==> config.mk <==
export PLATFORM = ihp-sg13g2
export DESIGN_NAME = maxpool_wb_flat
export DESIGN_NICKNAME = d
export VERILOG_FILES = /design/src/rtl/maxpool_wb_if.sv /design/src/rtl/maxpool_wb.sv /design/src/flat_wrapper.sv
export SDC_FILE = /design/constraint.sdc
export NUM_CORES = 1
export LEC_CHECK = 0
export CORE_MARGIN = 24
export CORE_UTILIZATION = 63
export DETAILED_ROUTE_END_ITERATION = 8
export DONT_BUFFER_PORTS = 1
export MAX_ROUTING_LAYER = Metal4
export PLACE_DENSITY = 0.89
export SYNTH_ARGS = -nofsm -noshare
export SYNTH_HDL_FRONTEND = slang
export SYNTH_SLANG_ARGS = --single-unit
==> constraint.sdc <==
create_clock -name clk -period 3.2 [get_ports clk]
set_clock_uncertainty 0.15 [all_clocks]
set_input_delay 0.64 -clock clk [delete_from_list [all_inputs] [get_ports clk]]
set_output_delay 0.64 -clock clk [all_outputs]
set_load 0.03 [all_outputs]
==> src/rtl/maxpool_wb_if.sv <==
// Stream port of the 2x2 max-pool writeback stage.
// The master drives pixels and start; the slave returns pooled memory writes.
interface maxpool_wb_if #(
    parameter int DATA_W = 16
);
    logic                     start;
    logic                     in_valid;
    logic signed [DATA_W-1:0] in_data;
    logic                     out_valid;
    logic signed [DATA_W-1:0] out_data;
    logic [15:0]              out_addr;
    logic                     plane_done;
    logic                     layer_done;

    modport master (
        output start, in_valid, in_data,
        input  out_valid, out_data, out_addr,
        input  plane_done, layer_done
    );

    modport slave (
        input  start, in_valid, in_data,
        output out_valid, out_data, out_addr,
        output plane_done, layer_done
    );
endinterface

==> src/rtl/maxpool_wb.sv <==
// 2x2 stride-2 max-pool with optional ReLU over raster-order neuron results.
// Writes pooled results out as an address/data stream, plane after plane.
module maxpool_wb #(
    parameter int DATA_W     = 16,
    parameter int IMG_W      = 28,
    parameter int IMG_H      = 28,
    parameter int NUM_PLANES = 6,
    parameter bit RELU_EN    = 1
) (
    input logic        clk,
    input logic        rst,
    maxpool_wb_if.slave bus
);
    localparam int HW  = IMG_W / 2;
    localparam int PSZ = HW * (IMG_H / 2);
    localparam int CW  = $clog2(IMG_W);
    localparam int RW  = $clog2(IMG_H);
    localparam int PW  = (NUM_PLANES > 1) ? $clog2(NUM_PLANES) : 1;
    localparam int LW  = (HW > 1) ? $clog2(HW) : 1;

    typedef enum logic [1:0] {
        S_IDLE,
        S_ACTIVE,
        S_DONE
    } state_t;

    state_t r_state, w_state_n;

    logic [CW-1:0] r_col;
    logic [RW-1:0] r_row;
    logic [PW-1:0] r_plane;

    logic signed [DATA_W-1:0] r_h;
    logic signed [DATA_W-1:0] r_lb [HW];

    logic                     r_ov;
    logic signed [DATA_W-1:0] r_od;
    logic [15:0]              r_oa;
    logic                     r_pd;
    logic                     r_ld;

    logic                     w_acc;
    logic                     w_col_last;
    logic                     w_row_last;
    logic                     w_pl_last;
    logic                     w_last_px;
    logic                     w_last_all;
    logic                     w_emit;
    logic [LW-1:0]            w_lbi;
    logic signed [DATA_W-1:0] w_hmax;
    logic signed [DATA_W-1:0] w_vmax;
    logic signed [DATA_W-1:0] w_res;
    logic [15:0]              w_addr;

    function automatic logic signed [DATA_W-1:0] max2(
        input logic signed [DATA_W-1:0] a,
        input logic signed [DATA_W-1:0] b
    );
        return (a > b) ? a : b;
    endfunction

    // start outranks a coincident pixel, which is dropped
    assign w_acc      = bus.in_valid && !bus.start &&
                        (r_state == S_ACTIVE);
    assign w_col_last = (r_col == CW'(IMG_W - 1));
    assign w_row_last = (r_row == RW'(IMG_H - 1));
    assign w_pl_last  = (r_plane == PW'(NUM_PLANES - 1));
    assign w_last_px  = w_acc && w_col_last && w_row_last;
    assign w_last_all = w_last_px && w_pl_last;
    assign w_emit     = w_acc && r_col[0] && r_row[0];

    assign w_lbi  = LW'(r_col >> 1);
    assign w_hmax = max2(r_h, bus.in_data);
    assign w_vmax = max2(r_lb[w_lbi], w_hmax);
    assign w_res  = (RELU_EN && w_vmax[DATA_W-1]) ? '0 : w_vmax;
    assign w_addr = 16'(r_plane) * 16'(PSZ) +
                    16'(r_row >> 1) * 16'(HW) +
                    16'(w_lbi);

    always_comb begin
        w_state_n = r_state;
        unique case (r_state)
            S_IDLE:   if (bus.start) w_state_n = S_ACTIVE;
            S_ACTIVE: begin
                if (bus.start)       w_state_n = S_ACTIVE;
                else if (w_last_all) w_state_n = S_DONE;
            end
            S_DONE:   if (bus.start) w_state_n = S_ACTIVE;
            default:  w_state_n = S_IDLE;
        endcase
    end

    always_ff @(posedge clk or posedge rst) begin
        if (rst) r_state <= S_IDLE;
        else     r_state <= w_state_n;
    end

    always_ff @(posedge clk or posedge rst) begin
        if (rst) begin
            r_col   <= '0;
            r_row   <= '0;
            r_plane <= '0;
        end else if (bus.start) begin
            r_col   <= '0;
            r_row   <= '0;
            r_plane <= '0;
        end else if (w_acc) begin
            r_col <= w_col_last ? '0 : r_col + CW'(1);
            if (w_col_last)
                r_row <= w_row_last ? '0 : r_row + RW'(1);
            if (w_col_last && w_row_last)
                r_plane <= w_pl_last ? '0 : r_plane + PW'(1);
        end
    end

    // datapath storage is always written before it is read
    always_ff @(posedge clk) begin
        if (w_acc && !r_col[0])
            r_h <= bus.in_data;
        if (w_acc && r_col[0] && !r_row[0])
            r_lb[w_lbi] <= w_hmax;
    end

    always_ff @(posedge clk or posedge rst) begin
        if (rst) begin
            r_ov <= 1'b0;
            r_od <= '0;
            r_oa <= '0;
            r_pd <= 1'b0;
            r_ld <= 1'b0;
        end else begin
            r_ov <= w_emit;
            r_pd <= w_last_px;
            if (w_emit) begin
                r_od <= w_res;
                r_oa <= w_addr;
            end
            if (bus.start)       r_ld <= 1'b0;
            else if (w_last_all) r_ld <= 1'b1;
        end
    end

    assign bus.out_valid  = r_ov;
    assign bus.out_data   = r_od;
    assign bus.out_addr   = r_oa;
    assign bus.plane_done = r_pd;
    assign bus.layer_done = r_ld;
endmodule
==> src/flat_wrapper.sv <==
// flat-port wrapper written by rule: the top's interface ports become plain ports
module maxpool_wb_flat 
#(
    parameter int DATA_W     = 16,
    parameter int IMG_W      = 28,
    parameter int IMG_H      = 28,
    parameter int NUM_PLANES = 6,
    parameter bit RELU_EN    = 1
)
  (clk, rst, bus_start, bus_in_valid, bus_in_data, bus_out_valid, bus_out_data, bus_out_addr, bus_plane_done, bus_layer_done);
  maxpool_wb_if #(.DATA_W(DATA_W)) bus_i ();
  input logic clk;
  input logic rst;
  input wire logic [$bits(bus_i.start)-1:0] bus_start;
  input wire logic [$bits(bus_i.in_valid)-1:0] bus_in_valid;
  input wire logic [$bits(bus_i.in_data)-1:0] bus_in_data;
  output wire logic [$bits(bus_i.out_valid)-1:0] bus_out_valid;
  output wire logic [$bits(bus_i.out_data)-1:0] bus_out_data;
  output wire logic [$bits(bus_i.out_addr)-1:0] bus_out_addr;
  output wire logic [$bits(bus_i.plane_done)-1:0] bus_plane_done;
  output wire logic [$bits(bus_i.layer_done)-1:0] bus_layer_done;
  assign bus_i.start = bus_start;
  assign bus_i.in_valid = bus_in_valid;
  assign bus_i.in_data = bus_in_data;
  assign bus_out_valid = bus_i.out_valid;
  assign bus_out_data = bus_i.out_data;
  assign bus_out_addr = bus_i.out_addr;
  assign bus_plane_done = bus_i.plane_done;
  assign bus_layer_done = bus_i.layer_done;
  maxpool_wb #(.DATA_W(DATA_W), .IMG_W(IMG_W), .IMG_H(IMG_H), .NUM_PLANES(NUM_PLANES), .RELU_EN(RELU_EN)) u_core (.clk(clk), .rst(rst), .bus(bus_i));
endmodule
Word level (Yosys, flattened, before mapping)
Memory sizes are Yosys's and may differ from the RTL's. Cells that the tools add are included.

Flip-flop bits (word level): 66. Bits in latches: 0. RAM bits: 224. Bits in read-only memories: 0. Bits of input ports: 20. Output and inout port bits: 35. Memories: 1.

Memory list: u_core.r_lb (depth 14, width 16, read ports 1, clocked after memory_dff 0, write ports 1, line maxpool_wb.sv:34) `logic signed [DATA_W-1:0] r_lb [HW];`.

Add/subtract/negate cells: 5. $mul: 2. Divide/modulo/power cells: 0. $lt $le $gt $ge: 2. Equal/unequal tests: 7. Shifts and indexed selects: 0. Mux-type cells: 22. Bitwise operators: 0. Reduce and logical (&&, ||, !) cells: 22.

Operators by type and width (count): 5-bit two-way mux (7); 16-bit greater-than comparator (2); 16-bit two-way mux (2); 11-bit by 16-bit adder with 16-bit output (1); 16-bit by 4-bit adder with 16-bit output (1); 15-bit two-way mux (1); 3-bit two-way mux (4); 5-bit by 1-bit adder with 5-bit output (second input constant) (2); 5-bit equality test (second input constant) (2); 1-bit logical AND (10); 3-bit by 6-bit multiplier with 9-bit output (second input constant) (1); 2-bit nonzero test (4); 4-bit by 3-bit multiplier with 7-bit output (second input constant) (1); 2-bit two-way mux (3); 2-bit AND reduction (3); 1-bit two-way mux (4); 2-bit one-hot mux with 2 select lines (1); 3-bit by 1-bit adder with 3-bit output (second input constant) (1); 3-bit equality test (second input constant) (1); 1-bit logical NOT (3); 3-bit by 2-bit inequality test with 1-bit output (second input constant) (1); 2-bit by 1-bit equality test with 1-bit output (second input constant) (1); 2-bit equality test (second input constant) (1); 2-bit logical NOT (1); other kinds (2) (2).

Longest topological paths before layout
Gate-level depths: netlist of the first run.

Depth in word-level cells: 9. Mapped depth: 19. Depth with buffers taken out: 12.

Worst setup path after synthesis of the first run
No wires, ideal clock.

Kind: input-to-reg. Start point: in bus_in_data[13]. End point: reg u_core.r_od[0], in the netlist u_core.bus.out_data[0]. Library setup time: 0.119 ns. Arrival time: 2.610 ns. Slack: 0.321 ns. Cell stages on the path: 17. Path buffers: 5. Cells stage by stage: buf_4 > nand2b_1 > nand4_1 > nor4_2 > a21oi_2 > a21o_1 > buf_1 > and3_2 > or3_1 > a221oi_1 > and3_1 > a221oi_1 > buf_4 > nand3b_1 > buf_4 > buf_8 > a21o_1.

Longest elaborated chain between the ends: 5.

RTL lines: start: declaration (line flat_wrapper.sv:16) `input wire logic [$bits(bus_i.in_data)-1:0] bus_in_data;`; 16-bit greater-than comparator (line maxpool_wb.sv:59) `return (a > b) ? a : b;`; 16-bit two-way mux (*) (line maxpool_wb.sv:59); 16-bit greater-than comparator (line maxpool_wb.sv:59); 16-bit two-way mux (*) (line maxpool_wb.sv:59); 15-bit two-way mux (*) (line maxpool_wb.sv:75) `assign w_res = (RELU_EN && w_vmax[DATA_W-1]) ? '0 : w_vmax;`; end signal: assignment (line maxpool_wb.sv:135) `r_od <= w_res;`; end: declaration (line maxpool_wb.sv:37) `logic signed [DATA_W-1:0] r_od;`.

Mark *: on every way between the ends. The rest lies on a longest branch, timed or not. A chain may end at the register's enable or synchronous reset.

Worst setup path after layout of the first run
Start point: reg u_core.r_col[2]. End point: reg u_core.r_od[9], in the netlist u_core.bus.out_data[9].

Longest elaborated chain between the ends: 4.

RTL lines: start: declaration (line maxpool_wb.sv:29) `logic [CW-1:0] r_col;`; start signal: assignment (line maxpool_wb.sv:108) `r_col <= w_col_last ? '0 : r_col + CW'(1);`; memory read 14 x 16 bit (*); 16-bit greater-than comparator (line maxpool_wb.sv:59); 16-bit two-way mux (*) (line maxpool_wb.sv:59); 15-bit two-way mux (*) (line maxpool_wb.sv:75).

Marks and branches as above.

==> flow_summary.yaml, run 1 <==
global_route:
  grt_max_degree: 19
  grt_usage_pct: 15.9
  grt_pass1_wl_um: 88900
  antenna_found_initial: 0
  overflow: 0
  grt_pass1_vias: 12225
floorplan:
  core_mm2: 0.0423
  ioPinCount: 55
  die_x_um: 255
  initial_core_util_pct: 64.0
  dieArea_mm2: 0.0652
  die_y_um: 255
  rows: 54
  n_tap_cell: 0
worst_setup_path:
  worstPathCellList: "buf_1 > buf_1 > mux4_1 > mux4_1 > inv_1 > nand2_1 > a21oi_1 > or4_1 > nor4_1 > nand4_1 > buf_2 > buf_2 > nand3_1 > o21ai_1 > a21o_1"
  crit_type: "reg -> reg"
  r2r_start: "u_core.r_col[2]"
  worstPathArrival_ps: 3030
  crit_family: "buffers and inverters"
  critical_path_buf_inv_count: 5
  cp.required_ps: 3240
  crit_path_start_kind: "flip-flop"
  path_max_fanout: 8
  endpoint: "u_core.bus.out_data[9]"
  ff2ff_path_depth: 15
  critPathMaxStageDelay_ps: 300
  cp.depth: 15
  crit_path_end_kind: "flip-flop"
  worst_path_max_delay_cell: "dfrbpq_1"
  crit_path_start: "u_core.r_col[2]"
  r2r-end: "u_core.bus.out_data[9]"
  regToRegSetupSlack_ps: 200
timing:
  layout_min_cycle_time_ps: 3000
  setup_viol: 0
  slew_headroom_pct: 76.7
  fin_crit_sh_pct: 93.6
  worst_pin_slew_ps: 583
  hold_viol: 0
  drv_fanout: 0
  clock.fmax_mhz: 334
  rsz0062_at_grt: "no"
  slew_viol_final: 0
  tns_ps: 0
synth:
  synth_cells: 1563
  ys_ff_latch: 284
  seq_area_frac_synth_pct: 51.4
  yosysUniqueCellTypes: 37
  yosysWarnings: 1
  netlist_area_mm2: 0.0271
  syn-mean-instance-area_um2: 17.3
layout:
  nNetsFinal: 1896
  drive_above_1_share_pct: 4.58
  stdcell_area_mm2: 0.0310
  syn_to_final_growth_pct: 14.6
  final_common_cell: "dfrbpq_1"
  layout_common_cells: "dfrbpq_1 (283), o21ai_1 (244), nand2_1 (241)"
  fin_cells: 1879
  diodes: 0
place:
  place_inst: 1829
  io_buffers: 0
  placed_area_mm2: 0.0290
  gp_congestion: 0.631
  dp_hpwl_um: 40200
status:
  status: "completed"
routing:
  avgRoutedWirePerCell_um: 30.8
  vias_per_cell: 6.90
  remaining_drc_errors: 0
  drtIter0Drc: 1136
  ant_nets: 0
  totalWireLength_um: 57900
  num_vias: 12962
  drt-pass1-iter-count: 5
flow_run:
  max-cap-violations: 0
clock_network:
  cts_made_buffers: 45
  clkSinkCount: 284
  clock_path_buffers: 3
  cts_setup_buffers: 0
  insertion_delay_ps: 310
  cts-htree-levels: 3
  cts_tree: "built"
  clkTransAtPathRegs_ps: 30
  cts-root-buf: "buf_8"
pwr:
  intPower_uw: 7660
  p_per_area_mw_per_mm2: 318
  switchingPower_uw: 2220
  power.share.clock_pct: 31.2
  swShare_pct: 22.5
  ir_drop_v: 0.00672
  pwr-share-seq_pct: 52.0
  p_leak_uw: 0.931
  p_comb_share_pct: 16.8
hold_path:
  hold_path_class: "reg -> reg"
how the worst min path moves through the flow:
| stage | start | to | slack, ps | cells after the start |
|---|---|---|---|---|
| after floorplan | u_core.r_lb[11][11] | u_core.r_lb[11][11] | 110 | 2 |
| after global placement | u_core.r_lb[5][9] | u_core.r_lb[5][9] | 120 | 2 |
| after detailed placement | u_core.r_lb[11][8] | u_core.r_lb[11][8] | 120 | 2 |
| after CTS | u_core.r_lb[11][8] | u_core.r_lb[11][8] | 130 | 2 |
| after global routing | u_core.r_lb[3][6] | u_core.r_lb[3][6] | 140 | 2 |
| final | u_core.r_lb[5][5] | u_core.r_lb[5][5] | 130 | 2 |
routing by layer:
metal	routed length [µm]	global-route usage [%]
Metal4	5840	1.23
Metal2	29000	30.4
Metal5	0	-
Metal3	23100	16.1
timing repair:
item,CTS,global route
hold buffers,0,0
endpoints found under the setup margin,0,8
gates resized for setup,0,2
endpoints found under the hold margin,0,0
logic make-up after synthesis:
family	after synthesis	synth area share, %
buffers and inverters	197	5.68
muxes	95	10.2
xor gates and xnor gates	38	2.04
DFF	284	51.4
and+or+nand+nor	532	16.0
AOI/OAI and AO/OA	415	14.7
other	2	0.0536
flip-flops by register name (all words and copies together) (netlist names), 2 cells and up:
| register | cells |
|---|---|
| u_core.bus.out_addr | 11 |
| u_core.r_h | 16 |
| u_core.r_lb | 224 |
| u_core.r_row | 5 |
| u_core.r_plane | 3 |
| u_core.r_col | 5 |
| u_core.bus.out_data | 15 |
| u_core.r_state | 2 |
cell type report:
class,count,area [µm²]
inverters,42,229
fillers,1637,11300
tie cells,246,1790
clock inverters,1,10.9
repair buffers,177,1450
flip-flops and latches,284,13900
multi-input cells,1080,11600
clock buffers,49,2030
metrics by stage:
stage          total power (µW)  utilization (%)  setup slack (ps)  hold slack [ps]
3_5_place_dp               6750             68.5               124              124
4_1_cts                    9820             73.3               152              132
2_1_floorplan              6370                -               321              110
6_report                   9880             73.3               204              131
3_3_place_gp               6690             68.5               196              121
5_1_grt                   10100             73.3              14.3              144
power by group through the flow:
stage               combinational [µW]  sequential [µW]  clock [µW]
CTS                               1610             5140        3070
finish                            1660             5140        3080
global placement                  1520             5170           0
global route                      1790             5150        3200
detailed placement                1580             5180           0
floorplan                         1240             5130           0
Yosys cell counts (all sizes together):
| library cell | number | share of area (%) |
|---|---|---|
| inv | 42 | 0.84 |
| a21o | 24 | 1.1 |
| mux4 | 52 | 7.3 |
| or4 | 6 | 0.32 |
| nor2b | 17 | 0.57 |
| xnor2 | 34 | 1.8 |
| or3 | 6 | 0.28 |
| buf | 155 | 4.8 |
| nand2b | 30 | 1.0 |
| nand2 | 243 | 6.5 |
| nor2 | 129 | 3.5 |
| and2 | 14 | 0.47 |
| a221oi | 14 | 0.75 |
| or2 | 4 | 0.13 |
| mux2 | 43 | 2.9 |
| tielo | 1 | 0.027 |
| and3 | 3 | 0.14 |
| nor3 | 16 | 0.54 |
| nor4 | 8 | 0.36 |
| and4 | 5 | 0.27 |
| nand3 | 28 | 0.94 |
| a21oi | 113 | 3.8 |
| xor2 | 4 | 0.21 |
| a22oi | 20 | 0.80 |
| dfrbpq | 284 | 51 |
| nand4 | 19 | 0.76 |
| tiehi | 1 | 0.027 |
| nand3b | 4 | 0.19 |
| o21ai | 244 | 8.2 |
worst register-to-register path, delay by kind of cell, from the launching register on:
family                 cells  stage delay [ps]
AOI/OAI and AO/OA          3              250
and+or+nand+nor            5              770
muxes                      2              470
DFF                        1              300
buffers and inverters      5              940
No activity file was read; power rests on OpenSTA's default activity.
==> inputs of run 2 (changes only) <==
--- a/config.mk
+++ b/config.mk
@@ -6,11 +6,11 @@
 export NUM_CORES = 1
 export LEC_CHECK = 0
 export CORE_MARGIN = 24
-export CORE_UTILIZATION = 63
+export CORE_UTILIZATION = 39
 export DETAILED_ROUTE_END_ITERATION = 8
 export DONT_BUFFER_PORTS = 1
 export MAX_ROUTING_LAYER = Metal4
-export PLACE_DENSITY = 0.89
+export PLACE_DENSITY = 0.61
 export SYNTH_ARGS = -nofsm -noshare
 export SYNTH_HDL_FRONTEND = slang
 export SYNTH_SLANG_ARGS = --single-unit
==> run 2 against run 1 <==
Fmax fell by 0.39%. Register-to-register slack improved by 60 ps. Worst hold slack got worse by 1.1 ps. Routed wire length fell by 8.5%. Via count fell by 9.6%. Clock power barely moved. Core utilization fell by 28 points. Critical path depth rose by 1. Sequential power barely moved. Global-route usage fell by 6.2 points. Die area rose by 49%.
==> flow_summary.yaml, run 2 (synthesized netlist as in run 1, its figures left out) <==
status:
  status: "completed"
global_route:
  overflow: 0
  grt_pass1_vias: 12100
  grt_pass1_wl_um: 82300
  grt_max_degree: 19
  antenna_found_initial: 0
  grt_usage_pct: 9.74
layout:
  diodes: 0
  nNetsFinal: 1911
  drive_above_1_share_pct: 5.23
  top_register: "u_core.r_lb"
  syn_to_final_growth_pct: 15.8
  fillers: 4027
  largest_reg_flops: 224
  layout_common_cells: "dfrbpq_1 (283), o21ai_1 (244), nand2_1 (241)"
  fin_util_pct: 45.6
  final_common_cell: "dfrbpq_1"
timing:
  worst_pin_slew_ps: 653
  hold_ws_ps: 130
  drv_fanout: 0
  slew_viol_final: 0
  layout_min_cycle_time_ps: 3010
  rsz0062_at_grt: "no"
  clock.fmax_mhz: 333
  fin_crit_sh_pct: 94.0
  setup_viol: 0
  hold_viol: 0
  slew_headroom_pct: 74.0
  layout_setup_ws_ps: 193
pwr:
  p_comb_share_pct: 16.7
  ir_drop_v: 0.00817
  p_leak_uw: 2.50
  swShare_pct: 22.1
  p_per_area_mw_per_mm2: 314
  intPower_uw: 7680
  pwr-share-seq_pct: 52.0
  power.share.clock_pct: 31.3
  switchingPower_uw: 2180
clock_network:
  clkSinkCount: 284
  insertion_delay_ps: 310
  cts-root-buf: "buf_8"
  clock_path_buffers: 3
  cts_tree: "built"
  cts_made_buffers: 45
  clkTransAtPathRegs_ps: 20
  cts-htree-levels: 3
  hold_buffers: 0
place:
  gp_congestion: 0.610
  pre_cts_ws_ps: -64.9
  dp_hpwl_um: 41200
  io_buffers: 0
routing:
  avgRoutedWirePerCell_um: 28.0
  totalWireLength_um: 53000
  ant_nets: 0
  drtIter0Drc: 614
  vias_per_cell: 6.18
  drt-pass1-iter-count: 5
  remaining_drc_errors: 0
  num_vias: 11712
worst_setup_path:
  ff2ff_path_depth: 16
  worstPathArrival_ps: 3050
  path_max_fanout: 8
  crit_path_end_kind: "flip-flop"
  crit_type: "in -> reg"
  crit_path_start: "bus_in_data[14]"
  r2r-end: "u_core.bus.out_data[6]"
  r2r_start: "u_core.r_h[8]"
  endpoint: "u_core.bus.out_data[6]"
  cp.required_ps: 3250
  crit_path_start_kind: "input pin"
  regToRegSetupSlack_ps: 260
floorplan:
  n_tap_cell: 0
  core_mm2: 0.0687
  die_y_um: 312
  die_x_um: 312
  initial_core_util_pct: 39.4
  ioPinCount: 55
  dieArea_mm2: 0.0971
  rows: 69
flow_run:
  max-cap-violations: 0
hold_path:
  hold_path_class: "reg -> reg"
  hp-start: "u_core.r_lb[11][6]"
-- run 2: worst min path at each step --
stage                                endpoint  cells after the start
final                      u_core.r_lb[11][6]                      2
after global routing       u_core.r_lb[2][13]                      2
after CTS                  u_core.r_lb[11][6]                      2
after detailed placement   u_core.r_lb[3][12]                      2
after global placement    u_core.r_lb[11][12]                      2
after floorplan           u_core.r_lb[11][11]                      2
-- run 2: repair_timing --
action	4_1_cts	5_1_grt
resized for setup	0	1
endpoints found under the setup margin	0	15
setup buffers	0	3
-- run 2: cell type report --
type / instances / area (µm²) / area share (%)
flip-flops and latches: 284 / 13900 / 44.4
multi-input cells: 1080 / 11600 / 37.1
clock buffers: 49 / 2030 / 6.46
tie cells: 246 / 1790 / 5.69
repair buffers: 192 / 1770 / 5.64
inverters: 42 / 229 / 0.729
clock inverters: 1 / 10.9 / 0.0347
-- run 2: metal layers --
layer	routed length, µm	share of wire [%]	track usage, %	vias up
Metal2	27900	53	17.0	5430
Metal5	0	0	-	-
Metal1	-	-	-	6091
Metal4	1020	1.9	0	0
Metal3	24100	46	11.7	191
-- run 2: metrics by stage --
| step | area (µm²) | setup TNS (ps) | cells | total power (µW) |
|---|---|---|---|---|
| after floorplan | 28900 | 0 | 1807 | 6370 |
| after global placement | 29200 | 0 | 1841 | 6780 |
| after detailed placement | 29200 | -454 | 1841 | 6800 |
| after CTS | 31300 | 0 | 1891 | 9870 |
| after global routing | 31400 | 0 | 1894 | 10200 |
| final | 31400 | 0 | 1894 | 9860 |
-- run 2: critical path, stage by stage --
cell	delay, ps
nor2b_1	70
nand3b_1	170
nor4_2	320
a21oi_2	130
a21oi_2	160
buf_1	210
buf_1	150
o21ai_1	90
and4_1	100
nor4_1	190
nand4_1	200
buf_1	180
buf_1	180
nand3_1	80
o21ai_1	70
a21o_1	110
-- run 2: power groups by stage --
stage               logic [µW]  registers, µW  clock network [µW]
finish                    1650           5130                3080
global route              1820           5140                3240
CTS                       1640           5130                3110
detailed placement        1630           5170                   0
global placement          1610           5170                   0
floorplan                 1240           5130                   0
==> inputs of run 3 (changes only) <==
--- a/config.mk
+++ b/config.mk
@@ -10,7 +10,8 @@
 export DETAILED_ROUTE_END_ITERATION = 8
 export DONT_BUFFER_PORTS = 1
 export MAX_ROUTING_LAYER = Metal4
-export PLACE_DENSITY = 0.61
+export PLACE_DENSITY_LB_ADDON = 0.2
+export RECOVER_POWER = 50
 export SYNTH_ARGS = -nofsm -noshare
 export SYNTH_HDL_FRONTEND = slang
 export SYNTH_SLANG_ARGS = --single-unit
==> run 3 against run 2 <==
Global-route usage rose by 0.12 points. First-iteration DRC count grew 1.5%. Worst setup slack improved by 87 ps. Die area stayed put. Highest routed layer unchanged. Sequential power barely moved. Critical path depth unchanged. Largest cell class unchanged. Non-clock buffer count fell by 10.
==> flow_summary.yaml, run 3 (synthesized netlist as in run 1, its figures left out) <==
status:
  status: "completed"
timing:
  hold_viol: 0
  setup_viol: 0
  clock.fmax_mhz: 342
  slew_headroom_pct: 70.7
  slew_viol_final: 0
  layout_min_cycle_time_ps: 2920
  drv_fanout: 0
  tns_ps: 0
  rsz0062_at_grt: "no"
  fin_crit_sh_pct: 91.2
  worst_pin_slew_ps: 734
worst_setup_path:
  path_max_fanout: 8
  ff2ff_path_depth: 16
  r2r_start: "u_core.r_col[1]"
  critPathMaxStageDelay_ps: 290
  crit_path_end_kind: "flip-flop"
  crit_path_start: "u_core.r_col[1]"
  worstPathArrival_ps: 2970
  crit_type: "reg -> reg"
  critical_path_buf_inv_count: 5
  worst_path_max_delay_cell: "mux4_1"
  crit_family: "buffers and inverters"
  worstPathCellList: "buf_2 > buf_1 > buf_1 > mux4_1 > mux4_1 > or2_1 > o21ai_1 > nand3_1 > nand2_1 > o21ai_1 > and3_1 > a221oi_1 > buf_2 > buf_2 > o21ai_1 > a21o_1"
  regToRegSetupSlack_ps: 280
  crit_path_start_kind: "flip-flop"
  cp.required_ps: 3250
  r2r-end: "u_core.bus.out_data[7]"
layout:
  syn_to_final_growth_pct: 14.6
  largest_reg_flops: 224
  stdcell_area_mm2: 0.0310
  fillers: 4067
  fin_cells: 1884
  diodes: 0
  nNetsFinal: 1901
  layout_common_cells: "dfrbpq_1 (284), o21ai_1 (244), nand2_1 (242)"
  ff_latch_area_mm2: 0.0139
  drive_above_1_share_pct: 4.46
  final_common_cell: "dfrbpq_1"
  multi_input_area_mm2: 0.0116
  top_register: "u_core.r_lb"
place:
  place_inst: 1833
  io_buffers: 0
  placed_area_mm2: 0.0290
  dp_hpwl_um: 41400
  gp_congestion: 0.607
floorplan:
  dieArea_mm2: 0.0971
  n_tap_cell: 0
  ioPinCount: 55
  rows: 69
  core_mm2: 0.0687
  initial_core_util_pct: 39.4
  die_x_um: 312
  die_y_um: 312
routing:
  drt-pass1-iter-count: 5
  drtIter0Drc: 623
  avgRoutedWirePerCell_um: 28.5
  ant_nets: 0
  num_vias: 11601
  totalWireLength_um: 53800
  vias_per_cell: 6.16
  remaining_drc_errors: 0
global_route:
  grt_max_degree: 19
  grt_pass1_wl_um: 82000
  grt_pass1_vias: 11738
  overflow: 0
  antenna_found_initial: 0
  grt_usage_pct: 9.87
clock_network:
  clock_path_buffers: 3
  insertion_delay_ps: 320
  clkSinkCount: 284
  cts-htree-levels: 3
  clkTransAtPathRegs_ps: 30
  cts_tree: "built"
  hold_buffers: 0
  cts-root-buf: "buf_8"
  cts_made_buffers: 45
hold_path:
  hp-start: "u_core.r_lb[13][8]"
  hold_depth: 2
  min_to: "u_core.r_lb[13][8]"
  hold_path_class: "reg -> reg"
pwr:
  p_leak_uw: 2.51
  p_per_area_mw_per_mm2: 319
  ir_drop_v: 0.00431
flow_run:
  max-cap-violations: 0
==> run 3: cell types whose count changed in the layout (fill, tap and decap cells not counted), moves of 2 or more <==
cell,delta
a21oi_1,+2
a21oi_2,-2
buf_16,-2
buf_2,+3
buf_4,-2
buf_8,-9
==> run 3: stage by stage <==
stage	hold slack (ps)	util (%)	setup WS, ps	power, µW
2_1_floorplan	110	-	321	6370
3_3_place_gp	120	42.2	109	6830
3_5_place_dp	126	42.2	81.0	6840
4_1_cts	133	45.2	231	9930
5_1_grt	142	45.2	54.6	10200
6_report	130	45.2	280	9880
==> run 3: metal layers <==
metal	GRT usage [%]	part of all wire [%]	up-vias	routed length [µm]
Metal3	12.2	47	208	25300
Metal5	-	0	-	0
Metal2	16.7	51	5338	27200
Metal4	0.0567	2.4	0	1310
Metal1	-	-	6055	-
==> run 3: repair_timing <==
action	in CTS	in global routing
setup buffers	0	1
hold endpoints to repair	0	0
resized for setup	0	0
setup endpoints to repair	0	14
==> run 3: worst min-delay path, delay by kind of cell (launching register included) <==
kind	cells	cell delay [ps]
compound gates	1	40
flops	1	170
simple gates	1	40
==> run 3: worst max-delay path by stage <==
stage,to,slack [ps],depth (start not counted)
CTS,u_core.bus.out_data[7],230,15
detailed placement,u_core.bus.out_data[10],80,15
floorplan,u_core.bus.out_data[0],320,17
finish,u_core.bus.out_data[7],280,16
global route,u_core.bus.out_data[8],50,15
global placement,u_core.bus.out_data[8],110,15
==> run 3: power by group <==
part,switching (µW),internal (µW)
Combinational,1030,626
Clock,1080,2020
Sequential,94.0,5040
Total,2200,7680
==> run 3: area by class of cell <==
type | instances | area share (%)
tie | 246 | 5.75
clock buffer | 49 | 6.53
clock inverter | 1 | 0.0351
sequential | 284 | 44.8
multi-input combinational | 1080 | 37.4
timing repair buffer | 182 | 4.72
inverter | 42 | 0.737
